### src/rtl/reg_bus_bridge_pkg.sv
// ---------------------------------------------------------------------------
// reg_bus_bridge_pkg
//   Shared definitions for the register-bus bridge: FSM state encoding,
//   default bus widths and the read-wait counter sizing.
// ---------------------------------------------------------------------------
package reg_bus_bridge_pkg;

  typedef enum logic [1:0] {
    ST_IDLE  = 2'd0,
    ST_WRITE = 2'd1,
    ST_READ  = 2'd2,
    ST_RESP  = 2'd3
  } state_e;

  localparam int DEF_ADDR_WIDTH  = 33;
  localparam int DEF_WDATA_WIDTH = 33;
  localparam int DEF_RDATA_WIDTH = 21;

  // The read-wait counter must reach READ_WAIT_MAX, so it needs CNT_W bits.
  localparam int READ_WAIT_MAX = 15;
  localparam int CNT_W         = 4;

endpackage

### src/rtl/reg_bridge_cmd_fifo.sv
// ---------------------------------------------------------------------------
// reg_bridge_cmd_fifo
//   Synchronous command FIFO placed in front of the bridge FSM. It is only
//   instantiated when REG_BRIDGE_CMD_FIFO_EN is defined.
//   Ports:
//     clock, reset        single clock, synchronous active-low reset
//     push_i, push_data_i write side; a push while full is ignored
//     pop_i, pop_data_o   read side; pop_data_o shows the head entry
//     full_o, empty_o     occupancy flags
//   DEPTH must be a power of two so that the pointers wrap naturally.
// ---------------------------------------------------------------------------
module reg_bridge_cmd_fifo
  import reg_bus_bridge_pkg::*;
#(
  parameter int WIDTH = 8,
  parameter int DEPTH = 2
) (
  input  logic             clock,
  input  logic             reset,
  input  logic             push_i,
  input  logic [WIDTH-1:0] push_data_i,
  input  logic             pop_i,
  output logic [WIDTH-1:0] pop_data_o,
  output logic             full_o,
  output logic             empty_o
);

  localparam int PTR_W = $clog2(DEPTH);

  logic [WIDTH-1:0] mem_q [DEPTH];
  logic [PTR_W-1:0] wr_ptr_q;
  logic [PTR_W-1:0] rd_ptr_q;
  logic [PTR_W:0]   count_q;
  logic             do_push;
  logic             do_pop;

  assign full_o  = (count_q == (PTR_W + 1)'(DEPTH));
  assign empty_o = (count_q == '0);
  assign do_push = push_i && !full_o;
  assign do_pop  = pop_i && !empty_o;

  // NOTE: sequential state uses non-blocking assignments so every register
  // samples the pre-edge values regardless of statement order.
  always_ff @(posedge clock) begin
    if (!reset) begin
      wr_ptr_q <= '0;
      rd_ptr_q <= '0;
      count_q  <= '0;
    end else begin
      if (do_push) wr_ptr_q <= wr_ptr_q + 1'b1;
      if (do_pop)  rd_ptr_q <= rd_ptr_q + 1'b1;
      if (do_push && !do_pop)      count_q <= count_q + 1'b1;
      else if (do_pop && !do_push) count_q <= count_q - 1'b1;
    end
  end

  // NOTE: the storage array is deliberately not reset; entries are only
  // read after being written, and leaving it unreset lets it map to RAM.
  always_ff @(posedge clock) begin
    if (do_push) mem_q[wr_ptr_q] <= push_data_i;
  end

  assign pop_data_o = mem_q[rd_ptr_q];

endmodule

### src/rtl/reg_bus_bridge.sv
// ---------------------------------------------------------------------------
// reg_bus_bridge
//   Upstream master for the control-register block. Accepts single-beat
//   read/write commands on a valid/ready channel, drives the register
//   block strobes, and returns one in-order response per command.
//   Ports:
//     clock, reset                  single clock, synchronous active-low reset
//     cmd_valid/cmd_ready           command handshake
//     cmd_write/cmd_addr/cmd_wdata  command payload
//     rsp_valid/rsp_ready           response handshake
//     rsp_write/rsp_rdata           response payload (rdata is 0 for writes)
//     address/write_data            held access address and payload
//     write_enable/read_enable      register block strobes
//     read_data                     combinational read data from the block
//     busy                          FSM not idle (or command queue occupied)
//   Build option: define REG_BRIDGE_CMD_FIFO_EN to insert a FIFO_DEPTH-entry
//   command FIFO so commands are accepted while an access is in flight.
// ---------------------------------------------------------------------------
module reg_bus_bridge
  import reg_bus_bridge_pkg::*;
#(
  parameter int ADDR_WIDTH  = DEF_ADDR_WIDTH,
  parameter int WDATA_WIDTH = DEF_WDATA_WIDTH,
  parameter int RDATA_WIDTH = DEF_RDATA_WIDTH,
  parameter int READ_WAIT   = 0,
  parameter int FIFO_DEPTH  = 2
) (
  input  logic                   clock,
  input  logic                   reset,
  input  logic                   cmd_valid,
  output logic                   cmd_ready,
  input  logic                   cmd_write,
  input  logic [ADDR_WIDTH-1:0]  cmd_addr,
  input  logic [WDATA_WIDTH-1:0] cmd_wdata,
  output logic                   rsp_valid,
  input  logic                   rsp_ready,
  output logic                   rsp_write,
  output logic [RDATA_WIDTH-1:0] rsp_rdata,
  output logic [ADDR_WIDTH-1:0]  address,
  output logic                   write_enable,
  output logic [WDATA_WIDTH-1:0] write_data,
  output logic                   read_enable,
  input  logic [RDATA_WIDTH-1:0] read_data,
  output logic                   busy
);

  // Elaboration-time parameter sanity checks.
  if (READ_WAIT < 0 || READ_WAIT > READ_WAIT_MAX) begin : g_bad_read_wait
    $error("reg_bus_bridge: READ_WAIT must be in 0..15");
  end
  if (FIFO_DEPTH < 2 || (FIFO_DEPTH & (FIFO_DEPTH - 1)) != 0) begin : g_bad_depth
    $error("reg_bus_bridge: FIFO_DEPTH must be a power of two >= 2");
  end

  localparam logic [CNT_W-1:0] WAIT_LAST = CNT_W'(READ_WAIT);

  state_e                 state_q, state_d;
  logic [CNT_W-1:0]       wait_q, wait_d;
  logic [ADDR_WIDTH-1:0]  addr_q, addr_d;
  logic [WDATA_WIDTH-1:0] wdata_q, wdata_d;
  logic [RDATA_WIDTH-1:0] rdata_q, rdata_d;
  logic                   rsp_write_q, rsp_write_d;

  // Command source seen by the FSM: either the port directly or the FIFO head.
  logic                   src_valid;
  logic                   src_write;
  logic [ADDR_WIDTH-1:0]  src_addr;
  logic [WDATA_WIDTH-1:0] src_wdata;
  logic                   queue_busy;

`ifdef REG_BRIDGE_CMD_FIFO_EN
  localparam int ENTRY_W = 1 + ADDR_WIDTH + WDATA_WIDTH;

  logic               fifo_full;
  logic               fifo_empty;
  logic               fifo_pop;
  logic [ENTRY_W-1:0] fifo_head;

  // The FSM consumes the head entry on the cycle it leaves IDLE.
  assign fifo_pop = (state_q == ST_IDLE) && !fifo_empty;

  reg_bridge_cmd_fifo #(
    .WIDTH (ENTRY_W),
    .DEPTH (FIFO_DEPTH)
  ) u_cmd_fifo (
    .clock       (clock),
    .reset       (reset),
    .push_i      (cmd_valid),
    .push_data_i ({cmd_write, cmd_addr, cmd_wdata}),
    .pop_i       (fifo_pop),
    .pop_data_o  (fifo_head),
    .full_o      (fifo_full),
    .empty_o     (fifo_empty)
  );

  assign cmd_ready                        = !fifo_full;
  assign src_valid                        = !fifo_empty;
  assign {src_write, src_addr, src_wdata} = fifo_head;
  assign queue_busy                       = !fifo_empty;
`else
  assign cmd_ready  = (state_q == ST_IDLE);
  assign src_valid  = cmd_valid;
  assign src_write  = cmd_write;
  assign src_addr   = cmd_addr;
  assign src_wdata  = cmd_wdata;
  assign queue_busy = 1'b0;
`endif

  // NOTE: every signal driven here gets a default first, so no path leaves
  // it unassigned and no latch is inferred.
  always_comb begin
    state_d     = state_q;
    wait_d      = wait_q;
    addr_d      = addr_q;
    wdata_d     = wdata_q;
    rdata_d     = rdata_q;
    rsp_write_d = rsp_write_q;
    unique case (state_q)
      ST_IDLE: begin
        if (src_valid) begin
          addr_d  = src_addr;
          wdata_d = src_wdata;
          wait_d  = '0;
          state_d = src_write ? ST_WRITE : ST_READ;
        end
      end
      ST_WRITE: begin
        rsp_write_d = 1'b1;
        rdata_d     = '0;
        state_d     = ST_RESP;
      end
      ST_READ: begin
        // read_enable stays high until the counter reaches READ_WAIT; the
        // data is captured on that final strobe cycle.
        if (wait_q == WAIT_LAST) begin
          rdata_d     = read_data;
          rsp_write_d = 1'b0;
          state_d     = ST_RESP;
        end else begin
          wait_d = wait_q + 1'b1;
        end
      end
      ST_RESP: begin
        if (rsp_ready) state_d = ST_IDLE;
      end
      default: state_d = ST_IDLE;
    endcase
  end

  always_ff @(posedge clock) begin
    if (!reset) begin
      state_q     <= ST_IDLE;
      wait_q      <= '0;
      addr_q      <= '0;
      wdata_q     <= '0;
      rdata_q     <= '0;
      rsp_write_q <= 1'b0;
    end else begin
      state_q     <= state_d;
      wait_q      <= wait_d;
      addr_q      <= addr_d;
      wdata_q     <= wdata_d;
      rdata_q     <= rdata_d;
      rsp_write_q <= rsp_write_d;
    end
  end

  // Strobes decode straight from the state register: glitch-free, mutually
  // exclusive, and dropped by the same edge that applies reset.
  assign write_enable = (state_q == ST_WRITE);
  assign read_enable  = (state_q == ST_READ);
  assign rsp_valid    = (state_q == ST_RESP);
  assign rsp_write    = rsp_write_q;
  assign rsp_rdata    = rdata_q;
  assign address      = addr_q;
  assign write_data   = wdata_q;
  assign busy         = (state_q != ST_IDLE) || queue_busy;

endmodule

### config.mk
export PLATFORM = asap7
export DESIGN_NAME = reg_bus_bridge
export DESIGN_NICKNAME = d
export VERILOG_FILES = /design/src/rtl/reg_bus_bridge_pkg.sv /design/src/rtl/reg_bridge_cmd_fifo.sv /design/src/rtl/reg_bus_bridge.sv
export SDC_FILE = /design/constraint.sdc
export NUM_CORES = 1
export LEC_CHECK = 0
export ABC_AREA = 1
export ABC_CLOCK_PERIOD_IN_PS = 810
export BUFFER_PORTS_ARGS = -buffer_cell BUFx2_ASAP7_75t_R
export CAP_MARGIN = 20
export CELL_PAD_IN_SITES_DETAIL_PLACEMENT = 1
export CELL_PAD_IN_SITES_GLOBAL_PLACEMENT = 1
export CORE_MARGIN = 1
export CORE_UTILIZATION = 42
export CORNER = WC
export CTS_CLUSTER_DIAMETER = 40
export CTS_CLUSTER_SIZE = 28
export DETAILED_ROUTE_END_ITERATION = 8
export GPL_ROUTABILITY_DRIVEN = 0
export PLACE_DENSITY = 0.89
export SLEW_MARGIN = 20
export SYNTH_ARGS = -nofsm -noshare
export SYNTH_HDL_FRONTEND = slang
export SYNTH_SLANG_ARGS = --single-unit
### constraint.sdc
# times in ps, capacitances in fF
create_clock -name clock -period 810 [get_ports clock]
set_input_delay 162 -clock clock [delete_from_list [all_inputs] [get_ports clock]]
set_output_delay 162 -clock clock [all_outputs]
set_load 0.5 [all_outputs]
=== Yosys cells after proc, flatten, opt, wreduce, memory -nomap -nowiden ===
Cells that the tools add are included.

* RAM bits: 0
* Register bits: 94
* Memories kept: 0
* Output and inout port bits: 93
* Logic and storage cells: 35
* Bits in latches: 0
* Memory bits (read-only): 0
* Input port bits: 92

* Add/sub/neg operators: 1
* Multiply operators: 0
* Equality and inequality tests: 7
* Reductions and logical operators: 9
* Magnitude comparators: 0
* Mux-type cells: 12
* Bitwise gates (word level): 0
* Divide/modulo/power cells: 0
* Shift-type cells: 0

{| class="wikitable"
|+ Operator list
! cell !! number
|-
| $pmux 21 s2 || 1
|-
| $mux 21 || 1
|-
| $mux 2 || 4
|-
| $mux 4 || 2
|-
| $pmux 2 s4 || 1
|-
| $pmux 4 s2 || 1
|-
| $reduce_and 3->1 || 2
|-
| $reduce_bool 2->1 || 3
|-
| $add 4x1->4 const B || 1
|-
| $eq 2x2->1 const B || 2
|-
| $logic_not 4->1 || 1
|-
| $ne 2x1->1 const B || 2
|-
| $ne 2x2->1 const B || 2
|-
| $reduce_and 2->1 || 2
|-
| $eq 2x1->1 const B || 1
|-
| $logic_not 2->1 || 1
|-
| $pmux 1 s2 || 1
|-
| $mux 1 || 1
|}

=== Logic depth before layout (Yosys ltp) ===
Gate-level depths: netlist (run 1).

* Depth after elaboration: 3
* Gate-level depth with buffers: 8
* Depth with buffers taken out: 6

=== Least setup slack after synthesis (run 1) ===
No wires, ideal clock.

* Path kind: flip-flop to output port
* Start point: reg state_q[0]
* End point: out read_enable
* Stages on the path, launching flop included: 5
* Required time: 648.0 ps
* Buffers on the path: 2
* Path slack: 407.8 ps
* Arrival time: 240.2 ps
* Cells stage by stage: DFFHQNx1 > BUFx4f > INVx2 > NOR2x2 > BUFx2

* Word-level cells in the longest chain between the ends: 1

{| class="wikitable"
|+ Ends and longest elaborated chain
! item !! line !! text
|-
| from (decl) || reg_bus_bridge.sv:57 || <nowiki>state_e state_q, state_d;</nowiki>
|-
| from (signal assigned) || reg_bus_bridge.sv:159 || <nowiki>state_q <= state_d;</nowiki>
|-
| $eq 2x2->1 || reg_bus_bridge.sv:171 || <nowiki>assign read_enable = (state_q == ST_READ);</nowiki>
|-
| to (decl) || reg_bus_bridge.sv:42 || <nowiki>output logic read_enable,</nowiki>
|}

No other way between the ends.

=== Final worst setup path (run 1) ===
Same ends and word-level chain as after synthesis.

==> metrics.md, run 1 <==
| Metric | Value |
|---|---|
| Status | `finished clean` |
| Unrepaired setup endpoints after global routing | `false` |
| # nets final | `723` |
| Fin cells | `724` |
| Syn_nets | `553` |
| Die Wd | `14.2 µm` |
| Vias in the first global route | `4658` |
| Synth unique cells | `21` |
| Cell Pwr Density | `3670 nW/µm²` |
| CP Cell Sequence | `INVx2 > NOR2x2 > BUFx2 > BUFx2` |
| Layout fillers | `1003` |
| Largest net degree at the start of global routing | `47` |
| Die Ht | `14.2 µm` |
| Avg Synthesized Cell Area | `0.136 µm²` |
| Actual transition at the worst max-transition pin | `221 ps` |
| All-Layer GR Usage | `8.70%` |
| Top cell by count, worst path | `BUFx2` |
| Die ar. | `202 µm²` |
| # IOs | `185` |
| Synth top area cells | `DFFHQNx1 44%, AOI21x1 18%, OAI21x1 17%` |
| Slew Limit Fails | `0` |
| Resized Gates After CTS | `0` |
| Worst stage delay on the critical path | `128 ps` |
| Antenna diodes | `0` |
| Setup Buffers After CTS | `0` |
| Yosys top cell area share | `43.7%` |
| Max Fclk | `1530 MHz` |
| CP max FO | `15` |
| Leak Pwr | `923 nW` |
| Cells after Synth | `461` |
| Tmin final | `652 ps` |
| Num CTS Buffers | `9` |
| Post-synthesis sequential area ratio | `43.7%` |
| R2r worst-path depth | `6` |
| Post-Route WL | `1400 µm` |
| Cts hold-fix bufs | `0` |
| Slew margin rel. | `30.8%` |
| Hold path depth | `1` |
| Remaining Overflow, GRT | `0` |
| Starting density of the core | `43.4%` |
| Peak VDD IR | `1.22 mV` |
| Worst reg2reg setup slack | `286 ps` |
| Period Utilization, post-route | `80.5%` |
| Reg-to-reg endpoint | `address[30]` |
| Max-Cap Viols | `0` |
| Share of cells above drive strength 1 | `34.7%` |
| Fin. Hold Viols | `0` |
| Core Box Area | `144 µm²` |
| Post-route ant nets | `0` |
| Cell area after synthesis | `62.7 µm²` |
| Critical path endpoint category | `output pin` |
| Clock Path Buffers | `2` |
| Clk_skew | `6.65 ps` |
| Instance count on the critical path | `4` |
| First-pass GRT wire length | `2200 µm` |
| Clock Latency Late Sink | `97 ps` |
| Hold Slack | `77.3 ps` |
| 1st-pass router iterations | `2` |
| Port buffer count | `184` |
| DR WL/cell | `1.93 µm` |
| # rows | `44` |
| HP Class | `reg -> reg` |
| Vias post-DR | `4499` |
| DRT iter0 DRCs | `116` |
| Worst Setup Start Kind | `flop` |
| Worst path bufs/invs | `3` |
| # DRC | `0` |
| Yosys warnings | `1` |
| #FFs+latches synth | `94` |
| TNS Setup | `0 ps` |
| Hold_sp | `address[12]` |
| WHS Endpoint | `address[12]` |
| Placed cell count | `708` |
| Hpwl dp | `1130 µm` |
| WP data arrival | `490 ps` |
| Kind of critical path | `reg -> out` |
| Slowest-stage cell, CP | `DFFHQNx1` |
| CP required | `648 ps` |
| Sink Count | `94` |
| Area growth syn-to-layout | `26.5%` |
| Clock-pin slew on the worst setup and hold paths | `44 ps` |
| Largest area contributor in the netlist | `DFFHQNx1` |
| Crit Reg-Reg Startpoint | `state_q[1]` |
| CTS tree | `done` |
| Cell family with most CP delay | `buffers and inverters` |
| Htree depth | `3` |
| Vias per inst | `6.21` |
| Final setup vio count | `0` |
| Clock Tree Root | `BUFx4` |
[metal layers]
metal	GRT usage, %	up-vias	wire (µm)	share of wire [%]
M7	0	-	0	0
M1	-	1811	-	-
M6	0	0	0	0
M2	16.3	2307	487	35
M4	7.18	93	230	16
M5	3.76	0	79	5.7
M3	15.9	288	598	43
[power by group]
group | total (mW) | switching, mW | internal [mW]
combinational | 0.0738 | 0.0411 | 0.0321
sequential | 0.137 | 0.00909 | 0.128
clock | 0.0800 | 0.0386 | 0.0413
total | 0.291 | 0.0887 | 0.201
[state kept, by name, indices dropped and copies added, names as in the netlist]
name,count
state_q,2
wait_q,4
rsp_write,1
write_data,33
address,33
rsp_rdata,21
[logic make-up (layout without fill, tap and decap cells)]
family                 count (synthesis)  in the layout  synth area share [%]
AOI/OAI and AO/OA                    190            190                  35.2
buffers and inverters                132            307                  11.4
DFF                                   94             94                  43.7
and+or+nand+nor                       45             45                  9.59
[layout make-up]
type                       instances  area (µm²)  area share, %
multi-input combinational        235        28.1           35.4
sequential                        94        27.4           34.6
timing repair buffer             193        14.5           18.3
inverter                          98        4.39           5.54
tap                               88        2.57           3.24
clock buffer                      12        2.00           2.52
clock inverter                     4       0.365          0.460
[Yosys cell counts, drive strengths merged]
| cell | count |
|---|---|
| NAND2 | 6 |
| AND3 | 1 |
| AO21 | 1 |
| NAND3 | 25 |
| DFFHQN | 94 |
| NOR3 | 1 |
| INV | 98 |
| BUF | 34 |
| AND2 | 1 |
| AOI21 | 96 |
| NOR2 | 11 |
| OAI21 | 89 |
| OA21 | 4 |
[worst reg2reg max path, stage delays in order, from the launching register on]
cell	delay (ps)
DFFHQNx1	127
NAND2x2	49
INVx3	26
NAND2x2	85
BUFx5	130
OAI21x1	57
AOI21x1	26
[placed cells by master, fill, tap and decap left out]
cell / count
BUFx2: 186
AOI21x1: 96
INVx1: 94
DFFHQNx1: 94
OAI21x1: 89
NAND3x1: 25
NOR2x1: 10
BUFx4: 10
NAND2x1: 4
OA21x2: 4
INVx3: 3
BUFx10: 3
INVx2: 2
NAND2x2: 2
BUFx24: 2
BUFx3: 2
BUFx5: 2
NOR2x2: 1
INVx4: 1
AND2x2: 1
AO21x1: 1
NOR3x1: 1
AND3x1: 1
INVx5: 1
INVx6: 1
[worst max path at each step]
stage,from,endpoint
after global routing,state_q[0],read_enable
after detailed placement,state_q[0],read_enable
after floorplan,state_q[0],read_enable
after CTS,state_q[0],read_enable
final,state_q[0],read_enable
after global placement,state_q[0],read_enable
[metrics by stage]
| stage | total power, mW | cell area [µm²] | setup slack [ps] | util (%) |
|---|---|---|---|---|
| floorplan | 0.190 | 62.7 | 408 | - |
| global placement | 0.214 | 76.5 | 273 | 53.0 |
| detailed placement | 0.217 | 76.9 | 271 | 53.3 |
| CTS | 0.294 | 79.3 | 153 | 54.9 |
| global route | 0.302 | 79.3 | 135 | 54.9 |
| finish | 0.291 | 79.3 | 158 | 54.9 |
Note: power is estimated with default switching activity, not from simulation.
==> run 2: changes to the inputs <==
--- a/config.mk
+++ b/config.mk
@@ -6,19 +6,19 @@
 export NUM_CORES = 1
 export LEC_CHECK = 0
 export ABC_AREA = 1
-export ABC_CLOCK_PERIOD_IN_PS = 810
+export ABC_CLOCK_PERIOD_IN_PS = 578
 export BUFFER_PORTS_ARGS = -buffer_cell BUFx2_ASAP7_75t_R
 export CAP_MARGIN = 20
 export CELL_PAD_IN_SITES_DETAIL_PLACEMENT = 1
 export CELL_PAD_IN_SITES_GLOBAL_PLACEMENT = 1
 export CORE_MARGIN = 1
-export CORE_UTILIZATION = 42
+export CORE_UTILIZATION = 35
 export CORNER = WC
 export CTS_CLUSTER_DIAMETER = 40
 export CTS_CLUSTER_SIZE = 28
 export DETAILED_ROUTE_END_ITERATION = 8
 export GPL_ROUTABILITY_DRIVEN = 0
-export PLACE_DENSITY = 0.89
+export PLACE_DENSITY = 0.79
 export SLEW_MARGIN = 20
 export SYNTH_ARGS = -nofsm -noshare
 export SYNTH_HDL_FRONTEND = slang
==> constraint.sdc (replaced) <==
# times in ps, capacitances in fF
create_clock -name clock -period 578 [get_ports clock]
set_input_delay 115.6 -clock clock [delete_from_list [all_inputs] [get_ports clock]]
set_output_delay 115.6 -clock clock [all_outputs]
set_load 0.5 [all_outputs]
==> run 2 against run 1 <==
Final cell count up 1.8%. First-iteration DRC count up 14%. Wire length down 1.2%. Highest routed layer unchanged. Register-to-register slack worse by 140 ps. Non-clock buffer count up 3. Core utilization down 9.4 points. Critical path depth down 1. Via count down 2.4%. Total power up 44%. Setup slack worse by 35 ps. Clock power up 55%.
==> metrics.md, run 2 (synthesis gave the netlist of run 1 again) <==
| Metric | Value |
|---|---|
| Final setup vio count | `0 (unchanged)` |
| Worst Setup Start Kind | `flop (unchanged)` |
| TNS Setup | `0 ps (unchanged)` |
| Largest net degree at the start of global routing | `35 (was 47)` |
| Antenna diodes | `0 (unchanged)` |
| Max Fclk | `2200 MHz` |
| # IOs | `185 (unchanged)` |
| CP Cell Sequence | `INVx2 > NOR2x2 > BUFx2 (was INVx2 > NOR2x2 > BUFx2 > BUFx2)` |
| Worst stage delay on the critical path | `127 ps (was 128 ps)` |
| Most common cell after layout, fill and taps aside | `BUFx2 (unchanged)` |
| Clock Path Buffers | `2 (unchanged)` |
| Htree depth | `3 (unchanged)` |
| Hold_sp | `cmd_addr[31] (was address[12])` |
| CP max FO | `8 (was 15)` |
| Post-Route WL | `1380 µm (was 1400 µm)` |
| HP Class | `in -> reg (was reg -> reg)` |
| # rows | `49 (was 44)` |
| Clk_skew | `6.71 ps (was 6.65 ps)` |
| Vias in the first global route | `4612 (was 4658)` |
| Core Box Area | `176 µm² (was 144 µm²)` |
| Area growth syn-to-layout | `28.1% (was 26.5%)` |
| Footprint of the multi-input gates | `28.1 µm² (unchanged)` |
| Resized Gates After CTS | `0 (unchanged)` |
| Hold Slack | `45.6 ps (was 77.3 ps)` |
| CTS tree | `done (unchanged)` |
| Sink Count | `94 (unchanged)` |
| Commonest non-fill, non-tap cells in the layout | `185 x BUFx2, 96 x AOI21x1, 94 x INVx1, 94 x DFFHQNx1, 89 x OAI21x1 (was 186 x BUFx2, 96 x AOI21x1, 94 x INVx1, 94 x DFFHQNx1, 89 x OAI21x1)` |
| Peak VDD IR | `1.54 mV (was 1.22 mV)` |
| Cell Pwr Density | `5220 nW/µm² (was 3670 nW/µm²)` |
| All-Layer GR Usage | `7.37% (was 8.70%)` |
| Post-route ant nets | `0 (unchanged)` |
| CP startpoint | `state_q[0] (unchanged)` |
| Kind of critical path | `reg -> out (unchanged)` |
| Share of cells above drive strength 1 | `35.1% (was 34.7%)` |
| Vias post-DR | `4389 (was 4499)` |
| Post-place instance area | `77.6 µm² (was 76.9 µm²)` |
| Unrepaired setup endpoints after global routing | `false (unchanged)` |
| Fin. Hold Viols | `0 (unchanged)` |
| Period Utilization, post-route | `78.6%` |
| Clock Tree Root | `BUFx4 (unchanged)` |
| Setup Buffers After CTS | `0 (unchanged)` |
| Starting density of the core | `35.5% (was 43.4%)` |
| Actual transition at the worst max-transition pin | `208 ps (was 221 ps)` |
| Num CTS Buffers | `9 (unchanged)` |
| Vias per inst | `5.96 (was 6.21)` |
| Slew Limit Fails | `0 (unchanged)` |
| Remaining Overflow, GRT | `0 (unchanged)` |
| Layout fillers | `1162 (was 1003)` |
| Slowest-stage cell, CP | `DFFHQNx1 (unchanged)` |
| CP required | `462 ps (was 648 ps)` |
| Die Ht | `15.4 µm (was 14.2 µm)` |
| WP data arrival | `339 ps (was 490 ps)` |
| Max-Cap Viols | `0 (unchanged)` |
| Sequential cell area | `27.4 µm² (unchanged)` |
| DRT iter0 DRCs | `132 (was 116)` |
| # DRC | `0 (unchanged)` |
| Hpwl dp | `1120 µm (was 1130 µm)` |
| Slew margin rel. | `34.9% (was 30.8%)` |
| Leak Pwr | `938 nW (was 923 nW)` |
| Die Wd | `15.4 µm (was 14.2 µm)` |
| DR WL/cell | `1.87 µm (was 1.93 µm)` |
| Clock-pin slew on the worst setup and hold paths | `46 ps (was 44 ps)` |
| Crit Reg-Reg Startpoint | `state_q[1] (unchanged)` |
| Status | `finished clean (unchanged)` |
| Clock Latency Late Sink | `96 ps (was 97 ps)` |
| Port buffer count | `184 (unchanged)` |
| 1st-pass router iterations | `4 (was 2)` |
| Tmin final | `455 ps` |
| Critical path endpoint category | `output pin (unchanged)` |
| Final instance area | `80.3 µm² (was 79.3 µm²)` |
| Die ar. | `237 µm² (was 202 µm²)` |
| Cts hold-fix bufs | `0 (unchanged)` |
| # nets final | `726 (was 723)` |
| First-pass GRT wire length | `2200 µm (about the same)` |
==> run 2: cell count changes in the layout (fill, tap and decap cells not counted) <==
| cell | change |
|---|---|
| BUFx2 | -1 |
| BUFx24 | +1 |
| BUFx5 | +3 |
| INVx5 | +1 |
| INVx3 | -1 |
| BUFx3 | +1 |
| INVx6 | -1 |
==> run 2: stage by stage <==
stage	util [%]	setup slack [ps]	power [mW]	std cells
6_report	45.5	123	0.420	737
5_1_grt	45.5	105	0.435	737
4_1_cts	45.5	116	0.424	737
3_5_place_dp	44.0	145	0.304	721
3_3_place_gp	43.7	131	0.301	719
2_1_floorplan	-	199	0.266	461
==> run 2: per-layer routing <==
layer	vias up	track usage (%)	wire length, µm
M3	276	12.3	555
M4	89	5.93	241
M6	0	0	0
M2	2207	15.3	504
M1	1817	-	-
M5	0	3.22	77
M7	-	0	0
==> run 2: final cells by class <==
cell class	instances	area share [%]
clock inverter	3	0.345
inverter	98	5.47
timing repair buffer	196	18.5
sequential	94	34.1
multi-input combinational	235	35.0
clock buffer	13	3.03
tap	98	3.56
==> run 2: worst paths after layout <==
path	end	slack, ps	cells after the start
worst max-delay path	read_enable	123	3
worst min-delay path	address[31]	46	3
worst max register to register	address[21]	141	6
worst min register to register	address[32]	77	1
==> run 2: where the power goes <==
group	switching [mW]	internal, mW	leakage [nW]	total (mW)
clock	0.0531	0.0707	53.4	0.124
combinational	0.0574	0.0454	628	0.103
sequential	0.0125	0.179	256	0.192
==> run 2: worst max-delay path, delay by kind of cell, from the launching register on <==
| family | cells | cell delay [ps] |
|---|---|---|
| flip-flops | 1 | 127 |
| buffers and inverters | 2 | 74 |
| AND/OR/NAND/NOR | 1 | 41 |
==> run 3: changes to the inputs <==
--- a/config.mk
+++ b/config.mk
@@ -6,7 +6,7 @@
 export NUM_CORES = 1
 export LEC_CHECK = 0
 export ABC_AREA = 1
-export ABC_CLOCK_PERIOD_IN_PS = 578
+export ABC_CLOCK_PERIOD_IN_PS = 380
 export BUFFER_PORTS_ARGS = -buffer_cell BUFx2_ASAP7_75t_R
 export CAP_MARGIN = 20
 export CELL_PAD_IN_SITES_DETAIL_PLACEMENT = 1
==> constraint.sdc (replaced) <==
# times in ps, capacitances in fF
create_clock -name clock -period 380 [get_ports clock]
set_input_delay 76 -clock clock [delete_from_list [all_inputs] [get_ports clock]]
set_output_delay 76 -clock clock [all_outputs]
set_load 0.5 [all_outputs]
==> run 3 against run 2 <==
The run now ends with setup timing unresolved. Clock skew rose by 0.66 ps. Final cell count up 6.2%. Sequential share of layout area down 1.5 points. Wire length rose by 8.2%. Global-route usage up 0.18 points. Setup slack got worse by 130 ps. Total power grew 47%. Critical path depth up 1. Final area is 4.8% higher. First-iteration DRC count fell by 21%.
==> metrics.md, run 3 (synthesis gave the netlist of run 1 again) <==
| Metric | Value |
|---|---|
| TNS Setup | `-48.0 ps (was 0 ps)` |
| Hpwl dp | `1130 µm (was 1120 µm)` |
| Clock Path Buffers | `2 (unchanged)` |
| Remaining Overflow, GRT | `0 (unchanged)` |
| DRT iter0 DRCs | `104 (was 132)` |
| Final instance area | `84.1 µm² (was 80.3 µm²)` |
| Tmin final | `390 ps` |
| Share of power burned in the clock network | `23.7% (was 29.5%)` |
| Peak VDD IR | `2.74 mV (was 1.54 mV)` |
| Unrepaired setup endpoints after global routing | `true (was false)` |
| All-Layer GR Usage | `7.56% (was 7.37%)` |
| Cell Int Power | `0.422 mW (was 0.296 mW)` |
| Starting density of the core | `35.5% (unchanged)` |
| Area growth syn-to-layout | `34.2% (was 28.1%)` |
| Clk_skew | `7.37 ps (was 6.71 ps)` |
| Actual transition at the worst max-transition pin | `133 ps (was 208 ps)` |
| Reg power frac | `47.1% (was 45.8%)` |
| Worst Setup Start Kind | `flop (unchanged)` |
| Hold Slack | `7.34 ps (was 45.6 ps)` |
| Core Box Area | `176 µm² (unchanged)` |
| Kind of critical path | `reg -> out (unchanged)` |
| CP Cell Sequence | `BUFx6f > NOR2x2 > BUFx12f > BUFx6f (was INVx2 > NOR2x2 > BUFx2)` |
| Psw | `0.195 mW (was 0.123 mW)` |
| # IOs | `185 (unchanged)` |
| Period Utilization, post-route | `103%` |
| # rows | `49 (unchanged)` |
| Vias in the first global route | `4680 (was 4612)` |
| Max Fclk | `2560 MHz` |
| Failing checks | `setup timing` |
| Fin. Hold Viols | `0 (unchanged)` |
| 1st-pass router iterations | `3 (was 4)` |
| Port buffer count | `184 (unchanged)` |
| Post-route ant nets | `0 (unchanged)` |
| First-pass GRT wire length | `2260 µm (was 2200 µm)` |
| Largest net degree at the start of global routing | `33 (was 35)` |
| Cell family with most CP delay | `flip-flops (unchanged)` |
| Commonest non-fill, non-tap cells in the layout | `214 x BUFx2, 96 x AOI21x1, 93 x INVx1, 93 x DFFHQNx1, 89 x OAI21x1 (was 185 x BUFx2, 96 x AOI21x1, 94 x INVx1, 94 x DFFHQNx1, 89 x OAI21x1)` |
| Vias post-DR | `4705 (was 4389)` |
| Worst stage delay on the critical path | `107 ps (was 127 ps)` |
| Top cell by count, worst path | `BUFx6f` |
| Slowest-stage cell, CP | `DFFHQNx2 (was DFFHQNx1)` |
| Antenna diodes | `0 (unchanged)` |
| Slew margin rel. | `58.5% (was 34.9%)` |
| DR WL/cell | `1.91 µm (was 1.87 µm)` |
| Num CTS Buffers | `9 (unchanged)` |
| Worst reg2reg setup slack | `-4 ps (was 141 ps)` |
| Vias per inst | `6.01 (was 5.96)` |
| Slew Limit Fails | `0 (unchanged)` |
| # nets final | `772 (was 726)` |
| Die ar. | `237 µm² (unchanged)` |
| CTS tree | `done (unchanged)` |
| Worst path bufs/invs | `3 (was 2)` |
| Cell Pwr Density | `7350 nW/µm² (was 5220 nW/µm²)` |
| Max-Cap Viols | `0 (unchanged)` |
| Post-place instance area | `78.3 µm² (was 77.6 µm²)` |
| Clock-pin slew on the worst setup and hold paths | `45 ps (was 46 ps)` |
| Share of cells above drive strength 1 | `39.9% (was 35.1%)` |
| Htree depth | `3 (unchanged)` |
| Most common cell after layout, fill and taps aside | `BUFx2 (unchanged)` |
| CP max FO | `5 (was 8)` |
| Sink Count | `94 (unchanged)` |
| Clock Tree Root | `BUFx4 (unchanged)` |
| Final setup vio count | `10 (was 0)` |
| Switching part of the total | `31.5% (was 29.3%)` |
| Leak Pwr | `1010 nW (was 938 nW)` |
| Logic pwr share | `29.2% (was 24.7%)` |
| Die Ht | `15.4 µm (unchanged)` |
| HP Class | `in -> reg (unchanged)` |
| Post-Route WL | `1490 µm (was 1380 µm)` |
| Status | `finished, violations left (was finished clean)` |
| PnR Total Power | `0.618 mW (was 0.420 mW)` |
| WP data arrival | `314 ps (was 339 ps)` |
| Die Wd | `15.4 µm (unchanged)` |
| Critical path endpoint category | `output pin (unchanged)` |
| CP required | `304 ps (was 462 ps)` |
| Setup ws final | `-10.4 ps (was 123 ps)` |
| Clock Latency Late Sink | `96 ps (about the same)` |
| # DRC | `0 (unchanged)` |
[run 3: final cells by class]
type / instances / area (µm²)
clock buffer: 11 / 1.47
clock inverter: 5 / 0.671
fill: 1176 / 92.3
inverter: 98 / 4.40
multi-input combinational: 235 / 28.1
sequential: 94 / 27.4
tap: 98 / 2.86
timing repair buffer: 240 / 19.0
timing repair inverter: 2 / 0.131
[run 3: worst register-to-register path, stage by stage (launching register included)]
cell and delay, ps:
DFFHQNx2 107, BUFx6f 36, NOR2x2 23, BUFx3 42, OAI21x1 46, BUFx3 48
INVx4 20, OAI21x1 20, AOI21x1 20
[run 3: power by group through the flow]
stage	sequential [mW]	clock, mW	combinational (mW)
CTS	0.292	0.149	0.173
finish	0.291	0.146	0.180
floorplan	0.298	0	0.106
global placement	0.302	0	0.160
global route	0.293	0.157	0.191
detailed placement	0.302	0	0.163
[run 3: path summary, 6_finish.rpt]
check | startpoint | to | cells after the start
min reg2reg | address[8] | address[8] | 1
max | state_q[1] | read_enable | 4
max reg2reg | state_q[1] | rsp_rdata[17] | 8
min | cmd_wdata[2] | write_data[2] | 3
[run 3: layer usage]
layer	up-vias	track usage [%]	wire length [µm]
M1	1909	-	-
M2	2434	15.2	538
M3	280	13.2	657
M4	82	5.98	228
M5	0	3.08	68
M6	0	0	0
M7	-	0	0
[run 3: through the flow]
step,instances,worst slack (ps),util [%]
3_5_place_dp,727,-0.319,44.3
2_1_floorplan,461,1.13,-
5_1_grt,783,-25.8,47.7
6_report,783,-10.4,47.7
3_3_place_gp,727,7.79,44.3
4_1_cts,751,-20.4,46.2
[run 3: repair_timing]
item                                   CTS  global route
setup buffers                            7            12
resized for setup                       16             9
endpoints found under the hold margin    0            18
hold buffers                             0            18
pin swaps                                3             2
setup endpoints to repair               59            70
gates cloned                             1             2
